### src/rtl/breakout_ball_ctrl.sv
// breakout_ball_ctrl
//   Ball sequencer for Breakout. Owns the ball centre, its direction of travel,
//   the serve/play/over game state and the remaining-lives count. The ball is
//   advanced once per video frame (frame_tick), bouncing off the frame walls
//   and the paddle top; passing the bottom costs a life.
//
// Ports
//   clk, rst            clock, asynchronous active-low reset
//   frame_tick          one-cycle pulse per video frame; all stepping happens here
//   launch              serve/restart request (level), only honoured on a tick
//   frame_x/frame_y     frame top-left corner
//   paddle_x/paddle_y   paddle centre
//   ball_x/ball_y       registered ball centre
//   state               0=SERVE 1=PLAY 2=OVER
//   lives               remaining balls
//   hit_paddle          one-cycle pulse on a paddle bounce
//   ball_lost           one-cycle pulse when the ball passes the bottom
//   game_over           high while in OVER
module breakout_ball_ctrl #(
    parameter int FRAME_W     = 275,
    parameter int FRAME_H     = 350,
    parameter int FRAME_THICK = 3,
    parameter int PADDLE_W    = 96,
    parameter int PADDLE_H    = 20,
    parameter int BALL_RADIUS = 8,
    parameter int INIT_VX     = 3,
    parameter int INIT_VY     = 2,
    parameter int LIVES       = 3
) (
    input  logic       clk,
    input  logic       rst,
    input  logic       frame_tick,
    input  logic       launch,
    input  logic [9:0] frame_x,
    input  logic [9:0] frame_y,
    input  logic [9:0] paddle_x,
    input  logic [9:0] paddle_y,
    output logic [9:0] ball_x,
    output logic [9:0] ball_y,
    output logic [1:0] state,
    output logic [1:0] lives,
    output logic       hit_paddle,
    output logic       ball_lost,
    output logic       game_over
);

    localparam int PADDLE_R = PADDLE_H / 2;
    localparam int HALF_W   = PADDLE_W / 2;

    typedef enum logic [1:0] {
        SERVE = 2'd0,
        PLAY  = 2'd1,
        OVER  = 2'd2
    } state_t;

    state_t     state_q, state_d;
    logic [9:0] ball_x_q, ball_x_d, ball_y_q, ball_y_d;
    logic [1:0] lives_q, lives_d;
    logic       vx_right_q, vx_right_d;
    logic       vy_up_q, vy_up_d;
    logic       hit_q, hit_d;
    logic       lost_q, lost_d;

    // Geometry is evaluated in 12 bits so sums past 1023 never wrap.
    logic [11:0] xmin, xmax, ymin, ymax, ptop, serve_y;
    logic [11:0] bx, by, nx, ny, px, new_x;
    logic        paddle_hit;

    always_comb begin
        xmin    = {2'b0, frame_x} + 12'(FRAME_THICK + BALL_RADIUS);
        xmax    = {2'b0, frame_x} + 12'(FRAME_W - FRAME_THICK - BALL_RADIUS);
        ymin    = {2'b0, frame_y} + 12'(FRAME_THICK + BALL_RADIUS);
        ymax    = {2'b0, frame_y} + 12'(FRAME_H - FRAME_THICK - BALL_RADIUS);
        ptop    = {2'b0, paddle_y} - 12'(PADDLE_R);
        serve_y = ptop - 12'(BALL_RADIUS);
        px      = {2'b0, paddle_x};
        bx      = {2'b0, ball_x_q};
        by      = {2'b0, ball_y_q};
        nx      = vx_right_q ? bx + 12'(INIT_VX) : bx - 12'(INIT_VX);
        ny      = vy_up_q    ? by - 12'(INIT_VY) : by + 12'(INIT_VY);

        // |nx - paddle_x| <= HALF_W written without a subtraction that could go negative.
        paddle_hit = !vy_up_q
                   && (by + 12'(BALL_RADIUS) <  ptop)
                   && (ny + 12'(BALL_RADIUS) >= ptop)
                   && (nx <= px + 12'(HALF_W))
                   && (nx + 12'(HALF_W) >= px);

        // Left test uses the current position so the step never underflows.
        new_x = nx;
        if (!vx_right_q && bx <= xmin + 12'(INIT_VX)) begin
            new_x = xmin;
        end else if (vx_right_q && nx >= xmax) begin
            new_x = xmax;
        end

        state_d    = state_q;
        ball_x_d   = ball_x_q;
        ball_y_d   = ball_y_q;
        lives_d    = lives_q;
        vx_right_d = vx_right_q;
        vy_up_d    = vy_up_q;
        hit_d      = 1'b0;
        lost_d     = 1'b0;

        case (state_q)
            SERVE: begin
                // Ball rides on the paddle every cycle, tick or not.
                ball_x_d = paddle_x;
                ball_y_d = serve_y[9:0];
                if (frame_tick && launch) begin
                    state_d    = PLAY;
                    vx_right_d = 1'b1;
                    vy_up_d    = 1'b1;
                end
            end
            PLAY: begin
                if (frame_tick) begin
                    ball_x_d = new_x[9:0];
                    if (!vx_right_q && bx <= xmin + 12'(INIT_VX)) begin
                        vx_right_d = 1'b1;
                    end else if (vx_right_q && nx >= xmax) begin
                        vx_right_d = 1'b0;
                    end

                    // Top, paddle and bottom in that order; paddle wins over bottom.
                    if (vy_up_q && by <= ymin + 12'(INIT_VY)) begin
                        ball_y_d = ymin[9:0];
                        vy_up_d  = 1'b0;
                    end else if (paddle_hit) begin
                        ball_y_d = 10'(ptop - 12'(BALL_RADIUS));
                        vy_up_d  = 1'b1;
                        hit_d    = 1'b1;
                    end else if (ny >= ymax) begin
                        ball_y_d   = ny[9:0];
                        lost_d     = 1'b1;
                        lives_d    = lives_q - 2'd1;
                        state_d    = (lives_q == 2'd1) ? OVER : SERVE;
                        vx_right_d = 1'b1;
                        vy_up_d    = 1'b1;
                    end else begin
                        ball_y_d = ny[9:0];
                    end
                end
            end
            OVER: begin
                if (frame_tick && launch) begin
                    lives_d = 2'(LIVES);
                    state_d = SERVE;
                end
            end
            default: state_d = SERVE;
        endcase
    end

    always_ff @(posedge clk or negedge rst) begin
        if (!rst) begin
            state_q    <= SERVE;
            ball_x_q   <= '0;
            ball_y_q   <= '0;
            lives_q    <= 2'(LIVES);
            vx_right_q <= 1'b1;
            vy_up_q    <= 1'b1;
            hit_q      <= 1'b0;
            lost_q     <= 1'b0;
        end else begin
            state_q    <= state_d;
            ball_x_q   <= ball_x_d;
            ball_y_q   <= ball_y_d;
            lives_q    <= lives_d;
            vx_right_q <= vx_right_d;
            vy_up_q    <= vy_up_d;
            hit_q      <= hit_d;
            lost_q     <= lost_d;
        end
    end

    assign ball_x     = ball_x_q;
    assign ball_y     = ball_y_q;
    assign state      = state_q;
    assign lives      = lives_q;
    assign hit_paddle = hit_q;
    assign ball_lost  = lost_q;
    assign game_over  = (state_q == OVER);

endmodule
### config.mk
export PLATFORM = ihp-sg13g2
export DESIGN_NAME = breakout_ball_ctrl
export DESIGN_NICKNAME = d
export VERILOG_FILES = /design/src/rtl/breakout_ball_ctrl.sv
export SDC_FILE = /design/constraint.sdc
export NUM_CORES = 1
export LEC_CHECK = 0
export CORE_UTILIZATION = 57
export DETAILED_ROUTE_END_ITERATION = 8
export DONT_BUFFER_PORTS = 1
export PLACE_DENSITY = 0.75
export RECOVER_POWER = 25
export SYNTH_ARGS = -nofsm -noshare
export SYNTH_HDL_FRONTEND = slang
export SYNTH_SLANG_ARGS = --single-unit
### constraint.sdc
create_clock -name clk -period 2.1 [get_ports clk]
set_input_delay 0 -clock clk [delete_from_list [all_inputs] [get_ports clk]]
set_output_delay 0 -clock clk [all_outputs]
set_load 0.01 [all_outputs]
# [Yosys cells after proc, flatten, opt, wreduce, memory -nomap -nowiden]
# Cells that the tools add are included.
[word_totals] word_cells=107 out_inout_bits=27 in_bits=44 reg_bits=28
[classes] n_mux=46 addsub=17 n_eq_ne=10 magnitude_cmp=8 n_reduce_logical=18
[ops] operator="10-bit two-way mux" count=6
[ops] operator="10-bit one-hot mux with 2 select lines" count=2
[ops] operator="10-bit by 4-bit adder with 11-bit output, second input constant" count=3
[ops] operator="11-bit by 2-bit adder with 12-bit output, second input constant" count=2
[ops] operator="12-bit by 11-bit >= comparator with 1-bit output" count=2
[ops] operator="10-bit by 12-bit less-or-equal comparator with 1-bit output" count=2
[ops] operator="12-bit two-way mux" count=2
[ops] operator="2-bit two-way mux" count=12
[ops] operator="10-bit by 2-bit adder with 11-bit output, second input constant" count=2
[ops] operator="10-bit by 9-bit adder with 11-bit output, second input constant" count=2
[ops] operator="10-bit by 2-bit subtractor with 11-bit output, second input constant" count=2
[ops] operator="1-bit two-way mux" count=20
[ops] operator="12-bit by 4-bit adder with 12-bit output, second input constant" count=1
[ops] operator="12-bit by 6-bit adder with 12-bit output, second input constant" count=1
[ops] operator="12-bit by 10-bit >= comparator with 1-bit output" count=1
[ops] operator="12-bit >= comparator" count=1
[ops] operator="12-bit by 11-bit less-or-equal comparator with 1-bit output" count=1
[ops] operator="11-bit by 12-bit < comparator with 1-bit output" count=1
[ops] operator="6-bit AND reduction" count=2
[ops] operator="10-bit by 6-bit adder with 11-bit output, second input constant" count=1
[ops] operator="10-bit by 4-bit subtractor with 11-bit output, second input constant" count=1
[ops] operator="2-bit != test, second input constant" count=5
[ops] operator="10-bit by 5-bit subtractor with 10-bit output, second input constant" count=1
[ops] operator="1-bit logical AND" count=8
[ops] operator="14 further kinds" count=18

# [Depth between registers and ports, before layout]
# Gate-level depths: netlist of the first run.
[depth] depth_word=11 depth_mapped=18

# [Least setup slack after synthesis of the first run]
# OpenSTA, ideal clock, no wires.
[synth_path] kind="reg-to-reg" start="register ball_y_q[1], in the netlist ball_y[1]" end="register ball_y_q[4], in the netlist ball_y[4]" path_stages_with_launch=16 setup_ns=0.125 slack_ns=0.037 period_less_slack_ns=2.063 t_arrival_ns=1.938 path_buffers=4 required_time_ns=1.975 path_cell_list="dfrbpq_1 > buf_4 > and4_1 > buf_2 > mux2_2 > xnor2_1 > mux2_1 > a21o_1 > a221oi_1 > a221oi_1 > and4_1 > nand4_1 > buf_8 > buf_16 > mux2_1 > o21ai_1"
[synth_via] elab_chain_len=11 elab_cells_between_ends=17 cone_classes="add/sub (4); order compare (3); mux (5); reduce/logical (5)"
[synth_lines] item="start, declared" line="57" rtl="logic [9:0] ball_x_q, ball_x_d, ball_y_q, ball_y_d;"
[synth_lines] item="start signal, assigned" line="169" rtl="ball_y_q <= ball_y_d;"
[synth_lines] item="10-bit by 2-bit adder with 11-bit output / 10-bit by 2-bit subtractor with 11-bit output (equally long branches)" line="80" rtl="ny = vy_up_q ? by - 12'(INIT_VY) : by + 12'(INIT_VY);"
[synth_lines] item="12-bit two-way mux" line="80"
[synth_lines] item="12-bit by 4-bit adder with 12-bit output" line="85" rtl="&& (ny + 12'(BALL_RADIUS) >= ptop)"
[synth_lines] item="12-bit >= comparator" line="85"
[synth_lines] item="1-bit logical AND" line="85"
[synth_lines] item="1-bit logical AND" line="86" rtl="&& (nx <= px + 12'(HALF_W))"
[synth_lines] item="1-bit logical AND" line="87" rtl="&& (nx + 12'(HALF_W) >= px);"
[synth_lines] item="10-bit two-way mux" line="130" rtl="end else if (paddle_hit) begin"
[synth_lines] item="10-bit two-way mux (*)" line="127" rtl="if (vy_up_q && by <= ymin + 12'(INIT_VY)) begin"
[synth_lines] item="10-bit two-way mux (*)" line="118" rtl="if (frame_tick) begin"
[synth_lines] item="10-bit one-hot mux with 2 select lines (*)" line="106" rtl="case (state_q)"
# Every way passes the cells marked *; elsewhere a longest branch is shown, timed or not. The select of a mux whose other input is x is not followed.
# A chain may end at the register's enable or synchronous reset.

# [Final worst setup path of the first run]
[layout_path] start="register ball_y_q[1], in the netlist ball_y[1]" end="register ball_y_q[1], in the netlist ball_y[1]"
# Same word-level chain as after synthesis.

==> results.sh, run 1 <==
export IMPL_gp_congestion=0.539
export IMPL_r2r_end="ball_y[1]"
export IMPL_place_inst=1260
export IMPL_antennaDiodeCount=0
export IMPL_yosys_mux_area_fraction_pct=2.71
export IMPL_synth_compound_area_share_pct=28.4
export IMPL_cpPeakStageDelay_ps=220
export IMPL_r2r_start="ball_y[1]"
export IMPL_period_share_pct=108
export IMPL_die_area_sq_um=32800
export IMPL_ys_seq_elements=28
export IMPL_critical_path_slowest_cell="dfrbpq_2"
export IMPL_synthFlopType="dfrbpq_1"
export IMPL_drcViolationCount=0
export IMPL_ant_nets=0
export IMPL_cts_sinks=28
export IMPL_grt_overflow=0
export IMPL_cts_root_buf="buf_8"
export IMPL_die_h_um=181
export IMPL_grt_pass1_vias=8231
export IMPL_viasPerCell=7.08
export IMPL_grt_max_degree=29
export IMPL_rsz0062_at_grt="true"
export IMPL_drv_fanout=0
export IMPL_critPathLaunchType="flop"
export IMPL_dieWidth_um=181
export IMPL_drt_iter0_drc=895
export IMPL_ys_warn_count=1
export IMPL_vias=9334
export IMPL_syn_nets=1163
export IMPL_leakage_nw=504
export IMPL_wl_metal2_um=16600
export IMPL_max_slew_margin_rel_pct=81.6
export IMPL_cp_top_family="compound AO/OA/AOI/OAI gates"
export IMPL_cp_endpoint="ball_y[1]"
export IMPL_worstSetupPathType="reg -> reg"
export IMPL_worst_ep_required_time_ps=2130
export IMPL_initial_core_util_pct=58.3
export IMPL_htree_levels=2
export IMPL_grt_pass1_wl_um=52300
export IMPL_wl_metal4_um=4190
export IMPL_wirelength_um=34000
export IMPL_ys_types=39
export IMPL_fin_nets=1365
export IMPL_antenna_found_initial=0
export IMPL_peakVddDrop_mv=21.4
export IMPL_pre_cts_slack_ps=-206
export IMPL_syn_avg_cell_area_sq_um=10.9
export IMPL_top_layer="Metal5"
export IMPL_violations="negative setup slack"
export IMPL_drv_cap=0
export IMPL_critical_path_depth=14
export IMPL_worstMarginPinSlew_ps=460
export IMPL_dp_hpwl_um=26800
export IMPL_critPathBufInv=3
export IMPL_worstPathArrival_ps=2290
export IMPL_crit_path_end_kind="flop"
export IMPL_cp_max_fo=8
export IMPL_layout_commonest_cell="buf_1"
export IMPL_synth_xor_area_share_pct=7.63
export IMPL_whs_ps=3.83
export IMPL_crit_path_start="ball_y[1]"
export IMPL_synth_area_sq_um=12200
export IMPL_dr_pass1_iters=5
export IMPL_tapCellCount=0
export IMPL_finClkSkew_ps=3.07
export IMPL_dr_wl_metal3_um=13200
export IMPL_nFillCells=1139
export IMPL_tritoncts="built"
export IMPL_crit_top_cell="a221oi_1"
export IMPL_synth_comb_area_leader="simple AND/OR/NAND/NOR gates"
export IMPL_clk_latency_ps=140
export IMPL_core_sq_um=20900
export IMPL_wl_per_cell_um=25.8
export IMPL_finalSetupViolCount=26
export IMPL_portBuffers=0
export IMPL_clkTransAtPathRegs_ps=30
export IMPL_period_minus_slack_ps=2260
export IMPL_num_rows=38
export IMPL_synth_cells=1119
export IMPL_fin_cells=1319
export IMPL_grt_util_all_layers_pct=13.1
export IMPL_cts_inserted_buffers=5
export IMPL_pwr_density_cell_nw_per_um2=572
export IMPL_synthSimpleGateAreaFrac_pct=37.3
export IMPL_min_path_type="in -> reg"
export IMPL_cts_path_max_buffers=2
export IMPL_path_cells="o21ai_1 > buf_2 > a21o_2 > xnor2_1 > buf_1 > nor3_2 > nor2_2 > a221oi_1 > a221oi_1 > and4_1 > nand4_1 > buf_4 > or3_1 > a21o_1"
export IMPL_layout_common_cells="buf_1, nand2_1, o21ai_1, nor2_1, a21oi_1"
export IMPL_status="finished, violations left"
export IMPL_fmax_ghz=0.443
export IMPL_slew_viol_final=0
export IMPL_areaGrowthSynthToFinish_pct=14.8
export IMPL_finalHoldViolations=0
export IMPL_rr_worst_depth=14
export IMPL_drive_above_1_share_pct=10.5
export IMPL_ys_seq_area_share_pct=11.3
export IMPL_io_pins=71
export IMPL_reg2reg_setup_slack_ps=-160
export IMPL_layout_setup_ws_ps=-158
export IMPL_setup_tns_ps=-2250
through the flow:
stage | utilization [%] | cell area, sq um | power, mW
final | 66.9 | 14000 | 7.99
after floorplan | - | 12200 | 5.18
after global routing | 66.9 | 14000 | 8.59
after detailed placement | 62.4 | 13000 | 6.85
after global placement | 62.4 | 13000 | 6.74
after CTS | 64.7 | 13500 | 7.45
Yosys cell counts (7+ instances only):
cell type,number,area [sq um]
nand3_1,57,517
nor2_1,102,740
mux2_1,16,290
buf_4,15,218
a221oi_1,56,813
a21o_1,30,381
or4_1,11,160
nor4_1,12,131
xnor2_1,53,769
nand4_1,35,381
dfrbpq_1,28,1370
a22oi_1,32,347
a21oi_1,95,862
inv_1,58,316
buf_1,66,479
o21ai_1,108,980
xor2_1,11,160
buf_2,33,299
and2_1,28,254
nand2b_1,27,245
or2_1,17,154
and4_1,9,131
nand2_1,113,820
and3_1,9,114
nor2b_1,13,118
nand3b_1,7,88.9
or3_1,12,152
nor3_1,39,354
area by class of cell:
class                           instances  area (sq um)  area share (%)
Multi-Input combinational cell        910          9350            66.9
Inverter                               59           328            2.35
Clock buffer                            5           118           0.844
Sequential cell                        28          1390            9.95
Timing Repair Buffer                  317          2780            19.9
what timing repair did:
item	CTS	global route
hold buffers	4	0
gates resized for setup	39	41
endpoints found under the hold margin	31	0
setup buffers	18	28
pin swaps	44	52
setup endpoints to repair	27	28
power breakdown:
part           switching [mW]  internal (mW)
Sequential              0.236           1.09
Combinational            3.49           2.86
Clock                   0.132          0.176
Total                    3.86           4.13
kinds of logic (layout without fill, tap and decap cells):
logic type / count (synthesis) / after routing
simple gates: 502 / 502
compound gates: 326 / 326
mux: 18 / 18
flops: 28 / 28
xor+xnor: 64 / 64
buf+inv: 181 / 381
routing by layer:
metal,up-vias,global-route usage [%]
Metal5,-,0
Metal1,4390,-
Metal3,702,17.6
Metal4,11,0.818
Metal2,4231,36.3
sequential cells by signal (all words and copies together) (netlist names):
signal and count:
hit_paddle 1, vy_up_q 1, ball_x 10, lives 2, ball_lost 1, state 2
ball_y 10, vx_right_q 1
worst min-delay path by stage:
stage	start	end	cells past startpoint
final	paddle_x[3]	ball_x[3]	2
after global routing	paddle_x[3]	ball_x[3]	2
after CTS	paddle_x[3]	ball_x[3]	2
after detailed placement	rst	ball_lost	0
after global placement	rst	ball_lost	0
after floorplan	rst	ball_lost	0
No activity file was read; power rests on OpenSTA's default activity.
==> run 2, diff against run 1 <==
RECOVER_POWER = not set   (was 25)
REMOVE_ABC_BUFFERS = 1   (was not set)
==> run 2 against run 1 <==
The run still ends with negative setup slack unresolved. Die area stayed put. Global-route usage increased by 0.34 points. Sequential share of layout area is 0.14 points lower. Design area increased by 1.1%. Power about the same. Maximum frequency decreased by 1.5%. Register-to-register slack worse by 40 ps. Final cell count is 2.0% higher. Largest cell class unchanged.
==> results.sh, run 2 (synthesis gave the netlist of run 1 again) <==
export IMPL_layout_setup_ws_ps=-193
export IMPL_critical_path_slowest_cell="dfrbpq_2"
export IMPL_worstSetupPathType="reg -> reg"
export IMPL_clkTransAtPathRegs_ps=30
export IMPL_finalSetupViolCount=28
export IMPL_drv_fanout=0
export IMPL_fmax_ghz=0.436
export IMPL_grt_pass1_vias=8302
export IMPL_layout_commonest_cell="buf_1"
export IMPL_worstMarginPinSlew_ps=339
export IMPL_cts_inserted_buffers=5
export IMPL_cp_top_family="simple AND/OR/NAND/NOR gates"
export IMPL_worstPathArrival_ps=2280
export IMPL_cp_endpoint="ball_y[2]"
export IMPL_layout_common_cells="buf_1, nand2_1, o21ai_1, nor2_1, a21oi_1"
export IMPL_violations="negative setup slack"
export IMPL_clk_latency_ps=150
export IMPL_whs_ps=16.2
export IMPL_path_cells="buf_8 > a21oi_2 > buf_1 > nand4_1 > a21o_1 > buf_1 > and4_1 > o21ai_1 > nand4_1 > and4_1 > nor2_2 > nand4_1 > buf_4 > buf_2 > nand3_1 > nand4_1"
export IMPL_die_h_um=181
export IMPL_pre_cts_slack_ps=-157
export IMPL_rsz0062_at_grt="true"
export IMPL_portBuffers=0
export IMPL_tritoncts="built"
export IMPL_period_share_pct=109
export IMPL_peakVddDrop_mv=21.4
export IMPL_slew_viol_final=0
export IMPL_critical_path_depth=16
export IMPL_crit_path_start="ball_x[1]"
export IMPL_num_rows=38
export IMPL_pwr_density_cell_nw_per_um2=565
export IMPL_drv_cap=0
export IMPL_finClkSkew_ps=4.30
export IMPL_period_minus_slack_ps=2290
export IMPL_vias=9318
export IMPL_gp_congestion=0.543
export IMPL_ant_nets=0
export IMPL_antenna_found_initial=0
export IMPL_max_slew_margin_rel_pct=86.5
export IMPL_areaGrowthSynthToFinish_pct=16.0
export IMPL_dr_pass1_iters=5
export IMPL_crit_top_cell="nand4_1"
export IMPL_dp_hpwl_um=27200
export IMPL_grt_overflow=0
export IMPL_final_cell_area_sq_um=14100
export IMPL_worst_ep_required_time_ps=2090
export IMPL_antennaDiodeCount=0
export IMPL_io_pins=71
export IMPL_wirelength_um=34000
export IMPL_htree_levels=2
export IMPL_fin_util_pct=67.6
export IMPL_grt_max_degree=29
export IMPL_r2r_end="ball_y[2]"
export IMPL_critPathBufInv=5
export IMPL_place_area_sq_um=13300
export IMPL_status="finished, violations left"
export IMPL_cts_sinks=28
export IMPL_cts_path_max_buffers=2
export IMPL_cpPeakStageDelay_ps=210
export IMPL_fin_nets=1391
export IMPL_crit_path_end_kind="flop"
export IMPL_finalHoldViolations=0
export IMPL_leakage_nw=491
export IMPL_setup_tns_ps=-3510
export IMPL_drcViolationCount=0
export IMPL_drt_iter0_drc=957
export IMPL_cp_max_fo=8
export IMPL_viasPerCell=6.93
export IMPL_rr_worst_depth=16
export IMPL_min_path_type="in -> reg"
export IMPL_dieWidth_um=181
export IMPL_reg2reg_setup_slack_ps=-190
export IMPL_core_sq_um=20900
export IMPL_grt_pass1_wl_um=53400
export IMPL_drive_above_1_share_pct=9.07
export IMPL_cts_root_buf="buf_8"
export IMPL_r2r_start="ball_x[1]"
export IMPL_grt_util_all_layers_pct=13.4
export IMPL_critPathLaunchType="flop"
export IMPL_tapCellCount=0
export IMPL_wl_per_cell_um=25.3
export IMPL_initial_core_util_pct=58.3
export IMPL_die_area_sq_um=32800
==> run 2: changes by cell type in the layout (fill, tap and decap cells not counted), moves of 2 or more <==
| cell | delta |
|---|---|
| inv_1 | +3 |
| buf_4 | -4 |
| dfrbpq_2 | -2 |
| nor4_1 | -2 |
| buf_2 | -4 |
| nor4_2 | +2 |
| nor3_2 | -2 |
| nor3_1 | +2 |
| dlygate4sd3_1 | +2 |
| dfrbpq_1 | +2 |
| inv_2 | -3 |
| buf_1 | +32 |
==> run 2: routing by layer <==
metal   up-vias  track usage (%)  wire, um  share of wire [%]
Metal1     4440                -         -                  -
Metal4        6             1.05      4070                 12
Metal2     4207             36.4     16200                 48
Metal5        -                0        17              0.050
Metal3      665             18.5     13700                 40
==> run 2: per-stage QoR <==
stage | total power, mW | instances
6_report | 7.98 | 1345
5_1_grt | 8.60 | 1345
3_5_place_dp | 6.95 | 1281
2_1_floorplan | 4.62 | 997
4_1_cts | 7.63 | 1317
3_3_place_gp | 6.81 | 1281
==> run 2: area by class of cell <==
cell class,count,area (sq um)
multi-input cells,910,9350
fillers,1141,6760
repair buffers,343,2950
flip-flops and latches,28,1390
inverters,59,323
clock buffers,5,118
==> run 2: worst min path at each step <==
stage | start | endpoint | depth (start not counted)
after floorplan | rst | ball_lost | 0
after detailed placement | rst | ball_y[2] | 0
after global routing | paddle_x[5] | ball_x[5] | 2
after CTS | paddle_x[5] | ball_x[5] | 2
after global placement | rst | ball_y[1] | 0
final | paddle_x[5] | ball_x[5] | 2
==> run 2: report_power, final <==
part	switching, mW	internal, mW
clock	0.137	0.176
sequential	0.235	1.09
combinational	3.52	2.83
total	3.89	4.09
==> run 2: repair_timing <==
item | 4_1_cts | 5_1_grt
hold endpoints to repair | 33 | 0
pin swaps | 52 | 30
gates resized for setup | 33 | 22
endpoints found under the setup margin | 28 | 28
setup buffers | 25 | 26
hold buffers | 6 | 0
